$ cat src/rtl/upsample_line_sched.sv
// upsample_line_sched: line-slot scheduler with NUM/DEN vertical stepping for the 8-slot upsample line buffer
module upsample_line_sched #(
  parameter int SLOT_AW     = 11,
  parameter int V_NUM       = 2,
  parameter int V_DEN       = 5,
  parameter int PRIME_LINES = 2
) (
  input  logic               clk_out,
  input  logic               reset_n,
  input  logic               i_frame_start,
  input  logic               i_wr_line_done,
  input  logic               i_rd_line_start,
  output logic [2:0]         o_wr_slot,
  output logic [2:0]         o_rd_slot,
  output logic [SLOT_AW+2:0] o_wr_base,
  output logic [SLOT_AW+2:0] o_rd_base,
  output logic               o_rd_valid,
  output logic [3:0]         o_fill,
  output logic               o_overrun,
  output logic               o_underrun
);
  typedef enum logic [1:0] {IDLE, PRIME, RUN} state_t;
  state_t     r_state, w_state_nx;
  logic [2:0] r_wr_slot, r_rd_slot, w_wr_slot_nx, w_rd_slot_nx;
  logic [3:0] r_fill, w_fill_nx;
  logic [7:0] r_acc, w_acc_nx;
  logic       r_ovr, r_unr, w_ovr_nx, w_unr_nx;
  logic [8:0] w_sum;
  logic       w_wr, w_rd, w_step, w_rd_adv, w_ovr;
  // Next-state: frame restart wins; an overrun drops the oldest line so rd moves once and fill pins at 8
  always_comb begin
    w_sum        = {1'b0, r_acc} + 9'(V_NUM);
    w_wr         = i_wr_line_done && r_state != IDLE;
    w_rd         = i_rd_line_start && r_state == RUN;
    w_step       = w_rd && w_sum >= 9'(V_DEN);
    w_rd_adv     = w_step && r_fill >= 4'd2;
    w_ovr        = w_wr && r_fill == 4'd8;
    w_state_nx   = i_frame_start ? PRIME :
                   (r_state == PRIME && r_fill >= 4'(PRIME_LINES)) ? RUN : r_state;
    w_wr_slot_nx = i_frame_start ? 3'd0 : r_wr_slot + 3'(w_wr);
    w_rd_slot_nx = i_frame_start ? 3'd0 : r_rd_slot + 3'(w_ovr || w_rd_adv);
    w_fill_nx    = i_frame_start ? 4'd0 : w_ovr ? 4'd8 : r_fill + 4'(w_wr) - 4'(w_rd_adv);
    w_acc_nx     = i_frame_start ? 8'd0 : !w_rd ? r_acc :
                   w_step ? 8'(w_sum - 9'(V_DEN)) : w_sum[7:0];
    w_ovr_nx     = !i_frame_start && w_ovr;
    w_unr_nx     = !i_frame_start && w_step && !w_rd_adv;
  end
  // State register with synchronous active-low reset
  always_ff @(posedge clk_out) begin
    if (!reset_n) begin
      r_state   <= IDLE;
      r_wr_slot <= '0;
      r_rd_slot <= '0;
      r_fill    <= '0;
      r_acc     <= '0;
      r_ovr     <= 1'b0;
      r_unr     <= 1'b0;
    end else begin
      r_state   <= w_state_nx;
      r_wr_slot <= w_wr_slot_nx;
      r_rd_slot <= w_rd_slot_nx;
      r_fill    <= w_fill_nx;
      r_acc     <= w_acc_nx;
      r_ovr     <= w_ovr_nx;
      r_unr     <= w_unr_nx;
    end
  end
  assign o_wr_slot  = r_wr_slot;
  assign o_rd_slot  = r_rd_slot;
  assign o_wr_base  = {r_wr_slot, {SLOT_AW{1'b0}}};
  assign o_rd_base  = {r_rd_slot, {SLOT_AW{1'b0}}};
  assign o_rd_valid = r_state == RUN;
  assign o_fill     = r_fill;
  assign o_overrun  = r_ovr;
  assign o_underrun = r_unr;
endmodule

$ cat config.mk
export PLATFORM = asap7
export DESIGN_NAME = upsample_line_sched
export DESIGN_NICKNAME = d
export VERILOG_FILES = /design/src/rtl/upsample_line_sched.sv
export SDC_FILE = /design/constraint.sdc
export NUM_CORES = 1
export LEC_CHECK = 0
export ABC_AREA = 1
export BUFFER_PORTS_ARGS = -buffer_cell BUFx2_ASAP7_75t_R
export CAP_MARGIN = 20
export CORE_MARGIN = 1
export CORE_UTILIZATION = 40
export CORNER = BC
export CTS_CLUSTER_SIZE = 30
export DETAILED_ROUTE_END_ITERATION = 8
export MAX_ROUTING_LAYER = M5
export PLACE_DENSITY_LB_ADDON = 0.12
export SLEW_MARGIN = 20
export SYNTH_ARGS = -nofsm -noshare
export SYNTH_HDL_FRONTEND = slang
export SYNTH_SLANG_ARGS = --single-unit
$ cat constraint.sdc
# times in ps, capacitances in fF
create_clock -name clk_out -period 315 [get_ports clk_out]
set_input_delay 47.25 -clock clk_out [delete_from_list [all_inputs] [get_ports clk_out]]
set_output_delay 47.25 -clock clk_out [all_outputs]
set_load 1 [all_outputs]
==> Word level (Yosys, flattened, before mapping) <==
Cells that the tools add are included.
W data, S select, Z words.
{ "classes": {"eq_ne": 3, "reduce_logical": 16, "magnitude_cmp": 2, "n_mul": 0, "n_bitwise": 1, "addsub": 6, "n_div": 0, "n_mux": 4, "n_shift": 0} }
{ "ops": {"columns": ["operator", "count"], "rows": [
  ["$add A8 B2 Y9 const B", 1],
  ["$ge A9 B3 Y1 const B", 1],
  ["$logic_and A1 B1 Y1", 9],
  ["$mux W8", 1],
  ["$sub A8 B3 Y8 const B", 1],
  ["$add A3 B1 Y3", 2],
  ["$add A4 B1 Y4", 1],
  ["$eq A4 B4 Y1 const B", 1],
  ["$ge A4 B2 Y1 const B", 1],
  ["$mux W4", 1],
  ["$reduce_bool A2 Y1", 2],
  ["$sub A4 B1 Y4", 1],
  ["$reduce_or A3 Y1", 1],
  ["$eq A2 B1 Y1 const B", 1],
  ["$eq A2 B2 Y1 const B", 1],
  ["$logic_not A1 Y1", 2],
  ["$mux W1", 2],
  ["$reduce_or A2 Y1", 1],
  ["$logic_or A1 B1 Y1", 1],
  ["$not A1 Y1", 1]
]} }
{ "totals": {"ramBits": 0, "input_bits": 5, "latch_bits": 0, "n_memories": 0, "rom_bits": 0, "reg_bits": 22, "elab_cells": 41} }

==> Logic depth before layout (Yosys ltp) <==
Gate-level depths: netlist (run 1).
{ "depth": {"depth_word": 6, "ltp_mapped": 13} }

==> Least setup slack after synthesis (run 1) <==
No wires, ideal clock.
{ "synth_path": {"kind": "register to register", "from": "register r_acc[2]", "to": "register r_fill[2], in the netlist o_fill[2]", "n_path_buf": 0, "stages_incl_launch_ff": 12, "period_less_slack_ps": 265.3, "setup_time_ps": 15.3, "setup_slack_ps": 49.7, "required_time_ps": 299.7, "arrival_ps": 250.0, "cell_sequence": "DFFHQNx1 > NOR2x2 > XOR2x1 > NAND2x2 > NOR2x2 > AOI21x1 > NAND2x2 > NOR2x2 > OAI21x1 > FAx1 > XNOR2x2 > AND3x1"} }
{ "synth_via": {"elab_chain_cells": 5} }
{ "synth_lines": {"columns": ["item", "line_no", "text"], "rows": [
  ["start, declared", "26", "logic [7:0] r_acc, w_acc_nx;"],
  ["start signal, assigned", "63", "r_acc <= w_acc_nx;"],
  ["$add A8 B2 Y9", "32", "w_sum = {1'b0, r_acc} + 9'(V_NUM);"],
  ["$ge A9 B3 Y1", "35", "w_step = w_rd && w_sum >= 9'(V_DEN);"],
  ["$logic_and A1 B1 Y1", "35", null],
  ["$logic_and A1 B1 Y1", "36", "w_rd_adv = w_step && r_fill >= 4'd2;"],
  ["$sub A4 B1 Y4", "42", "w_fill_nx = i_frame_start ? 4'd0 : w_ovr ? 4'd8 : r_fill + 4'(w_wr) - 4'(w_rd_adv);"],
  ["end signal, assigned", "62", "r_fill <= w_fill_nx;"],
  ["end, declared", "25", "logic [3:0] r_fill, w_fill_nx;"]
]} }
No other way between the ends.
A chain may end at the register's enable or synchronous reset.

==> Final worst setup path (run 1) <==
Ends and elaborated chain as after synthesis.

==> results of run 1 <==
==> metal layers <==
metal  GRT usage (%)  part of all wire (%)
M5              2.22                   6.7
M4              2.27                   6.5
M2              10.9                    39
M3              10.4                    48
M7                 -                     0
M6                 -                     0
==> kinds of logic (layout without fill, tap and decap cells) <==
| kind of cell | count (synthesis) | in the layout | share of synthesized area [%] |
|---|---|---|---|
| AOI/OAI and AO/OA | 35 | 35 | 17.7 |
| xor gates and xnor gates | 9 | 9 | 6.98 |
| buffers and inverters | 61 | 59 | 17.4 |
| other | 1 | 22 | 0.207 |
| DFF | 22 | 22 | 30.4 |
| adders and majority gates | 1 | 1 | 0.967 |
| and+or+nand+nor | 52 | 52 | 26.4 |
==> worst max-delay path: cells and delay by family (launching register included) <==
kind	cells	cell delay, ps
buffers and inverters	1	12
AO/OA/AOI/OAI	2	41
flip-flops	1	58
AND/OR/NAND/NOR	7	110
XOR/XNOR	1	25
adder cells (fa/ha/maj)	1	20
==> through the flow <==
stage / cells / hold WS [ps] / setup slack (ps)
2_1_floorplan: 202 / 39.8 / 49.7
3_3_place_gp: 248 / 40.7 / 42.8
3_5_place_dp: 248 / 41.8 / 36.9
4_1_cts: 252 / 18.2 / 36.7
5_1_grt: 252 / 17.3 / 27.1
6_report: 252 / 18.2 / 37.1
==> cell usage in the layout (no fill, tap or decap), drive strengths merged <==
cell    Yosys  layout
OAI21       5       5
AND4        2       2
OR2         2       2
OA21        8       8
DFFHQN     22      22
FA          1       1
NAND2      15      15
XOR2        7       7
AND2        4       4
NOR3        1       1
BUF        30      27
NOR2       14      14
TIELO       1      22
AO21       10      10
AOI211      1       1
NAND3       2       2
OA211       1       1
OR3         1       1
AND3        9       9
XNOR2       2       2
AOI21      10      10
OR5         2       2
INV        31      32
==> final cells by class <==
class / instances / area [um^2] / area share, %
clock inverter: 1 / 0.0729 / 0.312
inverter: 31 / 1.41 / 6.06
tap: 52 / 1.52 / 6.50
clock buffer: 3 / 0.219 / 0.937
sequential: 22 / 6.42 / 27.5
multi-input combinational: 97 / 11.0 / 47.0
timing repair buffer: 24 / 1.76 / 7.56
tie: 22 / 0.962 / 4.12
==> power breakdown <==
part / switching, uW / total [uW] / leakage, uW / internal, uW
registers: 0.547 / 106 / 0.00362 / 105
clock network: 36.7 / 51.6 / 0.000179 / 14.9
logic: 8.73 / 12.4 / 0.0106 / 3.70
==> worst paths after layout <==
kind | end | start | depth (start not counted)
worst min-delay path | r_state[0] | reset_n | 2
worst max-delay path | o_fill[2] | r_acc[2] | 12
worst max register to register | o_fill[2] | r_acc[2] | 12
worst min register to register | o_rd_slot[2] | o_rd_slot[2] | 1
==> state kept, by name, summed over array words and instances, names as in the netlist <==
name,flops
r_acc,8
o_fill,4
o_rd_slot,3
o_wr_slot,3
r_state,2
o_overrun,1
o_underrun,1
==> run_results.csv, run 1 <==
group,metric,value,unit
outcome,outcome,"completed",
clock_tree,clk_pin_slew,32,ps
routing,num_vias,1307,
sta,finalCritPeriodShare,88.2,%
routing,drt_wl_total,356,um
power,p_leak,0.0144,uW
power,power_density,7280,nW/um^2
setup_path,crit_type,"flip-flop to flip-flop",
final_layout,nets,207,
setup_path,rrSetupSlack,37,ps
floorplanning,core_area,50.8,um^2
clock_tree,clock_path_buffers,2,
floorplanning,die_area,85.8,um^2
yosys,yosysMostFrequentCell,"BUFx2",
final_layout,utilization,46.0,%
routing,dr_wl_m4,23,um
yosys,synthTopCellsByArea,"DFFHQNx1 (30%), BUFx2 (10%), INVx1 (5.6%)",
floorplanning,die_h,9.26,um
setup_path,cp_cell_sequence,"NOR2x2, NAND2x2, INVx1, NOR2x2, NOR2x2, AOI21x1, NAND2x2, NOR2x2, OAI21x1, FAx1, XNOR2x2, AND3x1",
place,dp_hpwl,296,um
setup_path,arrival,307,ps
yosys,yosys.area.top_type,"DFFHQNx1",
routing,via_per_inst,5.19,
setup_path,end_kind,"flip-flop",
sta,rsz0062_at_grt,"no",
routing,wl_per_cell,1.41,um
place,portBuffers,23,
yosys,synth_ff_type,"DFFHQNx1",
sta,finalSetupViolations,0,
sta,final_hold_viol_count,0,
clock_tree,clkSinkCount,22,
global_routing,grt_pass1_vias,1342,
yosys,syn_area_per_cell,0.117,um^2
sta,maxSlewHeadroom,74.5,%
sta,tightest_slew,81.4,ps
sta,setup_tns,0,ps
setup_path,cp-start-kind,"flip-flop",
setup_path,cpMostUsedCell,"NOR2x2",
clock_tree,postCtsResizedCells,0,
final_layout,fin_area,23.3,um^2
global_routing,grt_pass1_wl,586,um
final_layout,drive_gt1_share,34.0,%
yosys,synthTopCellsByCount,"BUFx2 (29), INVx1 (27), DFFHQNx1 (22)",
run,cap_violations,0,
routing,drt-pass1-iter-count,2,
sta,fin_skew,3.60,ps
clock_tree,cts-root-buf,"BUFx2",
floorplanning,rows,26,
yosys,async_flop_share,0,%
sta,drv_slew,0,
sta,fmaxAchievable,3600,MHz
global_routing,grt_max_degree,16,
floorplanning,die_width,9.26,um
clock_tree,postCtsSetupBuffers,0,
min_path,hold_class,"primary input to flip-flop",
yosys,ys_types,29,
final_layout,areaGrowthSynthToFinish,10.6,%
final_layout,fill_cells,288,
routing,antenna_left,0,
clock_tree,cts_tree,"done",
yosys,yosys_warnings,1,
floorplanning,io_pins,46,
yosys,ys_ff_latch,22,
floorplanning,start_util,41.6,%
place,gp_congestion,0.578,
setup_path,required,344,ps
sta,period_needed,278,ps
global_routing,grt_remaining_overflow,0,
yosys,synth_seq_area_share,30.4,%
place,dpl-instance-area,23.1,um^2
clock_tree,postCtsHoldBufs,0,
routing,wl_m3,170,um
power,peakVddDrop,1.55,mV
clock_tree,clock_latency,37,ps
global_routing,gr-usage-all-layers,6.88,%
yosys,syn_inst,181,
final_layout,diodes,0,
routing,drc,0,
yosys,synth_top_area_share,30.4,%
setup_path,slowest_delay,58,ps
clock_tree,numCtsBuffers,3,
setup_path,cp_max_fo,8,
setup_path,cpMaxStageDelayCell,"DFFHQNx1",
routing,wl_m2,138,um
routing,drtIter0Drc,6,
power,power,170,uW
clock_tree,h-tree-depth,1,
yosys,synth_area,21.1,um^2
(Power assumes the default switching activity.)
==> run 2, diff against run 1 <==
--- a/config.mk
+++ b/config.mk
@@ -5,7 +5,7 @@
 export SDC_FILE = /design/constraint.sdc
 export NUM_CORES = 1
 export LEC_CHECK = 0
-export ABC_AREA = 1
+export ABC_AREA = 0
 export BUFFER_PORTS_ARGS = -buffer_cell BUFx2_ASAP7_75t_R
 export CAP_MARGIN = 20
 export CORE_MARGIN = 1
==> run 2 against run 1 <==
Compared with the run above: sequential cell count unchanged; first-iteration DRC count increased by 130%; area after synthesis decreased by 10%; fmax up 16%; clock power grew 4.5%; sequential share of layout area grew 3.1 points; non-clock buffer count shrank 1; clock-buffer cell count is 1 higher; final cell count is 12% lower; critical path type unchanged.
==> run_results.csv, run 2 <==
group,metric,value,unit
final_layout,fill_cells,264,
yosys,ys_ff_latch,22,
place,dp_hpwl,249,um
final_layout,areaGrowthSynthToFinish,10.5,%
min_path,hold_class,"primary input to flip-flop",
global_routing,grt_pass1_vias,1125,
yosys,syn_inst,156,
routing,antenna_left,0,
place,gp_congestion,0.556,
clock_tree,clk_pin_slew,28,ps
clock_tree,cts-root-buf,"BUFx2",
clock_tree,clock_path_buffers,2,
clock_tree,cts_tree,"done",
yosys,synth_area,19.0,um^2
yosys,synthTopCellsByArea,"DFFHQNx1 (34%), BUFx2 (11%), XNOR2x2 (8.5%)",
routing,drc,0,
power,peakVddDrop,1.64,mV
final_layout,largest_register_ffs,8,
global_routing,grt_remaining_overflow,0,
final_layout,layout.cells.most_common,"BUFx2",
setup_path,arrival,271,ps
sta,rsz0062_at_grt,"no",
yosys,synth_top_area_share,33.8,%
sta,setup_slack,74.5,ps
sta,period_needed,240,ps
setup_path,cp-start-kind,"flip-flop",
setup_path,cp_max_fo,7,
global_routing,gr-usage-all-layers,6.71,%
sta,maxSlewHeadroom,85.4,%
routing,num_vias,1195,
yosys,synth_xor_area_share,9.30,%
final_layout,utilization,45.3,%
yosys,yosys_warnings,1,
yosys,synthTopCellsByCount,"BUFx2 (29), DFFHQNx1 (22), INVx1 (18)",
outcome,outcome,"completed",
final_layout,diodes,0,
sta,tightest_slew,46.6,ps
clock_tree,clock_latency,36,ps
place,portBuffers,23,
floorplanning,die_h,8.89,um
floorplanning,io_pins,46,
floorplanning,die_width,8.89,um
yosys,synth_comb_area_leader,"simple AND/OR/NAND/NOR gates",
final_layout,nets,180,
final_layout,largest-register,"r_acc",
yosys,yosysMostFrequentCell,"BUFx2",
run,cap_violations,0,
global_routing,top_usage_layer,"M2",
clock_tree,postCtsHoldBufs,0,
routing,via_per_inst,5.36,
floorplanning,rows,25,
power,p_leak,0.0132,uW
yosys,syn_area_per_cell,0.122,um^2
sta,fmaxAchievable,4160,MHz
final_layout,final_cell_mix,"BUFx2 (26), TIELOx1 (22), DFFHQNx1 (22)",
yosys,synth_compound_area_share,13.4,%
floorplanning,die_area,79.0,um^2
global_routing,grt_max_degree,17,
sta,fin_skew,2.65,ps
routing,drt-pass1-iter-count,3,
routing,drt_wl_total,312,um
floorplanning,core_area,46.3,um^2
clock_tree,numCtsBuffers,3,
sta,final_hold_viol_count,0,
power,power_density,8270,nW/um^2
setup_path,end_kind,"flip-flop",
clock_tree,postCtsSetupBuffers,0,
floorplanning,start_util,41.0,%
final_layout,drive_gt1_share,40.5,%
global_routing,grt_pass1_wl,506,um
routing,wl_per_cell,1.40,um
clock_tree,h-tree-depth,1,
sta,finalSetupViolations,0,
routing,drtIter0Drc,14,
global_routing,grtUsagem4,1.90,%
yosys,synth_seq_area_share,33.8,%
sta,finalCritPeriodShare,76.3,%
setup_path,required,346,ps
yosys,synthAdderAreaFrac,1.08,%
sta,setup_tns,0,ps
place,place_ws,71.9,ps
global_routing,grt_use_m3,8.94,%
setup_path,rrSetupSlack,75,ps
yosys,ys_types,27,
yosys,synth_ff_type,"DFFHQNx1",
sta,drv_slew,0,
yosys,yosys.area.top_type,"DFFHQNx1",
clock_tree,postCtsResizedCells,0,
yosys,synth-simple-area-share,25.4,%
setup_path,crit_type,"flip-flop to flip-flop",
clock_tree,clkSinkCount,22,
global_routing,grt_util_m2,11.7,%
yosys,async_flop_share,0,%
==> run 2: cell types whose count changed in the layout (fill, tap and decap cells not counted), sizes merged, moves of 8 or more <==
cell and change:
AND2 +12, NAND2 -10, INV -14, XNOR2 +8, AOI21 -8, NOR2 -9
==> run 2: path summary, 6_finish.rpt <==
kind,start,endpoint,cells after the start
worst min-delay path,reset_n,r_state[0],2
worst max-delay path,o_fill[1],o_fill[2],8
worst min register to register,r_acc[7],r_acc[7],1
worst max register to register,o_fill[1],o_fill[2],8
==> run 2: cells by family after synthesis <==
kind of cell / count (synthesis)
flops: 22
xor+xnor: 11
simple gates: 49
fa+ha+maj: 1
other cells: 1
buf+inv: 49
compound gates: 23
==> run 2: per-layer routing <==
| layer | part of all wire (%) | routed length (um) |
|---|---|---|
| M7 | 0 | 0 |
| M6 | 0 | 0 |
| M5 | 6.1 | 19 |
| M4 | 9.3 | 29 |
| M3 | 44 | 136 |
| M2 | 41 | 127 |
==> run 2: layout make-up <==
| type | count | area, um^2 | share of cell area, % |
|---|---|---|---|
| Tie cell | 22 | 0.962 | 4.59 |
| Multi-Input combinational cell | 84 | 9.32 | 44.5 |
| Clock buffer | 4 | 0.335 | 1.60 |
| Timing Repair Buffer | 23 | 1.68 | 8.00 |
| Sequential cell | 22 | 6.42 | 30.6 |
| Tap cell | 50 | 1.46 | 6.96 |
| Inverter | 18 | 0.787 | 3.76 |
==> run 2: where the power goes <==
group,internal (uW),switching (uW),leakage (uW)
combinational,4.70,8.18,0.00934
clock,20.6,33.3,0.000217
sequential,105,1.17,0.00362
==> run 2: critical path, stage by stage, from the launching register on <==
cell and delay [ps]:
DFFHQNx1 57, NAND3x1 22, AND4x2 32, AND3x1 30
OAI21x1 13, FAx1 20, XNOR2x2 28, XNOR2x2 20
AND2x2 14
==> run 2: through the flow <==
step | total power, uW | hold WS [ps] | std cells | cell area, um^2
floorplan | 126 | 33.6 | 177 | 19.9
global placement | 123 | 35.3 | 219 | 20.6
detailed placement | 123 | 35.0 | 219 | 20.6
CTS | 175 | 20.9 | 223 | 21.0
global route | 178 | 21.1 | 223 | 21.0
finish | 173 | 22.2 | 223 | 21.0
==> run 3, diff against run 2 <==
==> constraint.sdc (replaced) <==
# times in ps, capacitances in fF
create_clock -name clk_out -period 209 [get_ports clk_out]
set_input_delay 31.35 -clock clk_out [delete_from_list [all_inputs] [get_ports clk_out]]
set_output_delay 31.35 -clock clk_out [all_outputs]
set_load 1 [all_outputs]
==> run 3 against run 2 <==
Compared with the run above: the flow now finishes with violations (setup timing); register-to-register slack got worse by 79 ps; critical path depth unchanged; combinational power increased by 78%; clock power increased by 41%; via count increased by 5.9%; utilization increased by 3.4 points; sequential power increased by 50%; non-clock buffer count increased by 18; clock-buffer cell count decreased by 1; largest power group unchanged; highest routed layer unchanged.
==> run_results.csv, run 3 (same netlist as run 2, synthesis figures left out) <==
group,metric,value,unit
outcome,outcome,"complete, but fails checks",
outcome,violations,"setup timing",
final_layout,nets,198,
final_layout,layout.cells.most_common,"BUFx2",
final_layout,final_cell_mix,"BUFx2 (26), TIELOx1 (22), DFFHQNx1 (22)",
clock_tree,postCtsSetupBuffers,0,
sta,finalSetupViolations,1,
routing,num_vias,1265,
global_routing,grt_pass1_vias,1237,
floorplanning,die_h,8.89,um
min_path,min_from,"reset_n",
floorplanning,start_util,41.0,%
setup_path,cp-start-kind,"flip-flop",
routing,drc,0,
setup_path,crit_type,"flip-flop to flip-flop",
routing,drtIter0Drc,5,
global_routing,grt_pass1_wl,544,um
power,power_density,11500,nW/um^2
setup_path,cp_cell_sequence,"NAND3x1, AND4x2, AND3x1, OAI21x1, FAx1, XNOR2x2, XNOR2x2, AND2x2",
clock_tree,clock_path_buffers,2,
sta,fmaxAchievable,4680,MHz
setup_path,slowest_delay,47,ps
setup_path,critPathCapture,"o_fill[2]",
sta,period_needed,214,ps
setup_path,cp_max_fo,3,
setup_path,required,240,ps
clock_tree,cts-root-buf,"BUFx2",
sta,tightest_slew,46.7,ps
final_layout,largest-register,"r_acc",
sta,rsz0062_at_grt,"yes",
clock_tree,clk_pin_slew,29,ps
floorplanning,die_width,8.89,um
setup_path,cpMostUsedCell,"XNOR2x2",
clock_tree,cts_tree,"done",
final_layout,largest_register_ffs,8,
floorplanning,io_pins,46,
setup_path,end_kind,"flip-flop",
routing,via_per_inst,5.25,
sta,setup_slack,-4.68,ps
sta,fin_skew,2.78,ps
global_routing,gr-usage-all-layers,7.18,%
setup_path,arrival,245,ps
place,portBuffers,23,
sta,finalCritPeriodShare,102,%
floorplanning,die_area,79.0,um^2
floorplanning,core_area,46.3,um^2
power,p_leak,0.0156,uW
setup_path,reg2reg_from,"o_fill[1]",
routing,drt_wl_total,342,um
clock_tree,numCtsBuffers,3,
sta,final_hold_viol_count,0,
sta,maxSlewHeadroom,85.4,%
clock_tree,h-tree-depth,1,
sta,drv_slew,0,
final_layout,drive_gt1_share,46.1,%
floorplanning,rows,25,
routing,wl_per_cell,1.42,um
global_routing,grt_max_degree,17,
setup_path,worstRegToRegCells,8,
setup_path,rrSetupSlack,-5,ps
power,peakVddDrop,3.07,mV
final_layout,utilization,48.7,%
clock_tree,postCtsResizedCells,0,
global_routing,grt_remaining_overflow,0,
routing,drt-pass1-iter-count,3,
clock_tree,clock_latency,36,ps
place,gp_congestion,0.564,
final_layout,areaGrowthSynthToFinish,18.8,%
clock_tree,clkSinkCount,22,
run,cap_violations,0,
final_layout,diodes,0,
place,place_ws,-8.06,ps
min_path,hold_class,"primary input to flip-flop",
place,dp_hpwl,274,um
setup_path,cpMaxStageDelayCell,"DFFHQNx1",
setup_path,setup.worst_path.start,"o_fill[1]",
routing,antenna_left,0,
setup_path,worstReg2RegEnd,"o_fill[2]",
run 3: cell count changes in the layout (fill, tap and decap cells not counted):
| cell | change |
|---|---|
| INVx3 | +1 |
| BUFx4f | -1 |
| BUFx3 | +17 |
| BUFx6f | +1 |
run 3: final cells by class:
class | count | area [um^2]
Sequential cell | 22 | 6.42
Fill cell | 251 | 23.8
Tie cell | 22 | 0.962
Inverter | 18 | 0.787
Tap cell | 50 | 1.46
Timing Repair Buffer | 41 | 3.31
Clock buffer | 3 | 0.219
Clock inverter | 1 | 0.0729
Multi-Input combinational cell | 84 | 9.32
run 3: where the power goes:
part           switching [uW]  total [uW]  internal, uW
clock network            53.6        76.0          22.5
registers                1.13         160           159
logic                    13.7        22.9          9.18
run 3: worst min-delay path by stage:
stage	end	slack [ps]	cells past startpoint
after global routing	r_state[0]	3	2
after floorplan	r_state[0]	32	1
final	r_state[0]	5	2
after global placement	r_acc[7]	36	1
after CTS	r_state[0]	4	2
after detailed placement	r_acc[7]	36	1
run 3: critical path, delay by kind of cell, from the launching register on:
family,cells,cell delay (ps)
flip-flops,1,47
AO/OA/AOI/OAI,1,11
adder cells (fa/ha/maj),1,20
AND/OR/NAND/NOR,4,82
XOR/XNOR,2,48
run 3: repair_timing:
item / in CTS / in global routing
setup endpoints to repair: 1 / 1
hold buffers: 0 / 0
gates cloned: 0 / 0
run 3: per-layer routing:
layer  vias up  track usage [%]  share of wire (%)  wire length, um
M7           -                -                  0                0
M6           0                -                  0                0
M5           0             1.66                3.5               12
M4          22             2.96                9.1               31
M3          68             10.4                 45              153
M2         658             11.9                 42              145
M1         517                -                  -                -
run 3: metrics by stage:
step	setup TNS, ps	total power [uW]	hold slack (ps)	instances	area (um^2)
after floorplan	-25.6	190	31.6	177	19.9
after global placement	-4.23	189	35.6	237	22.2
after detailed placement	-8.06	189	35.9	237	22.2
after CTS	-6.38	261	4.33	241	22.5
after global routing	-11.7	267	3.23	241	22.5
final	-4.68	259	4.77	241	22.5
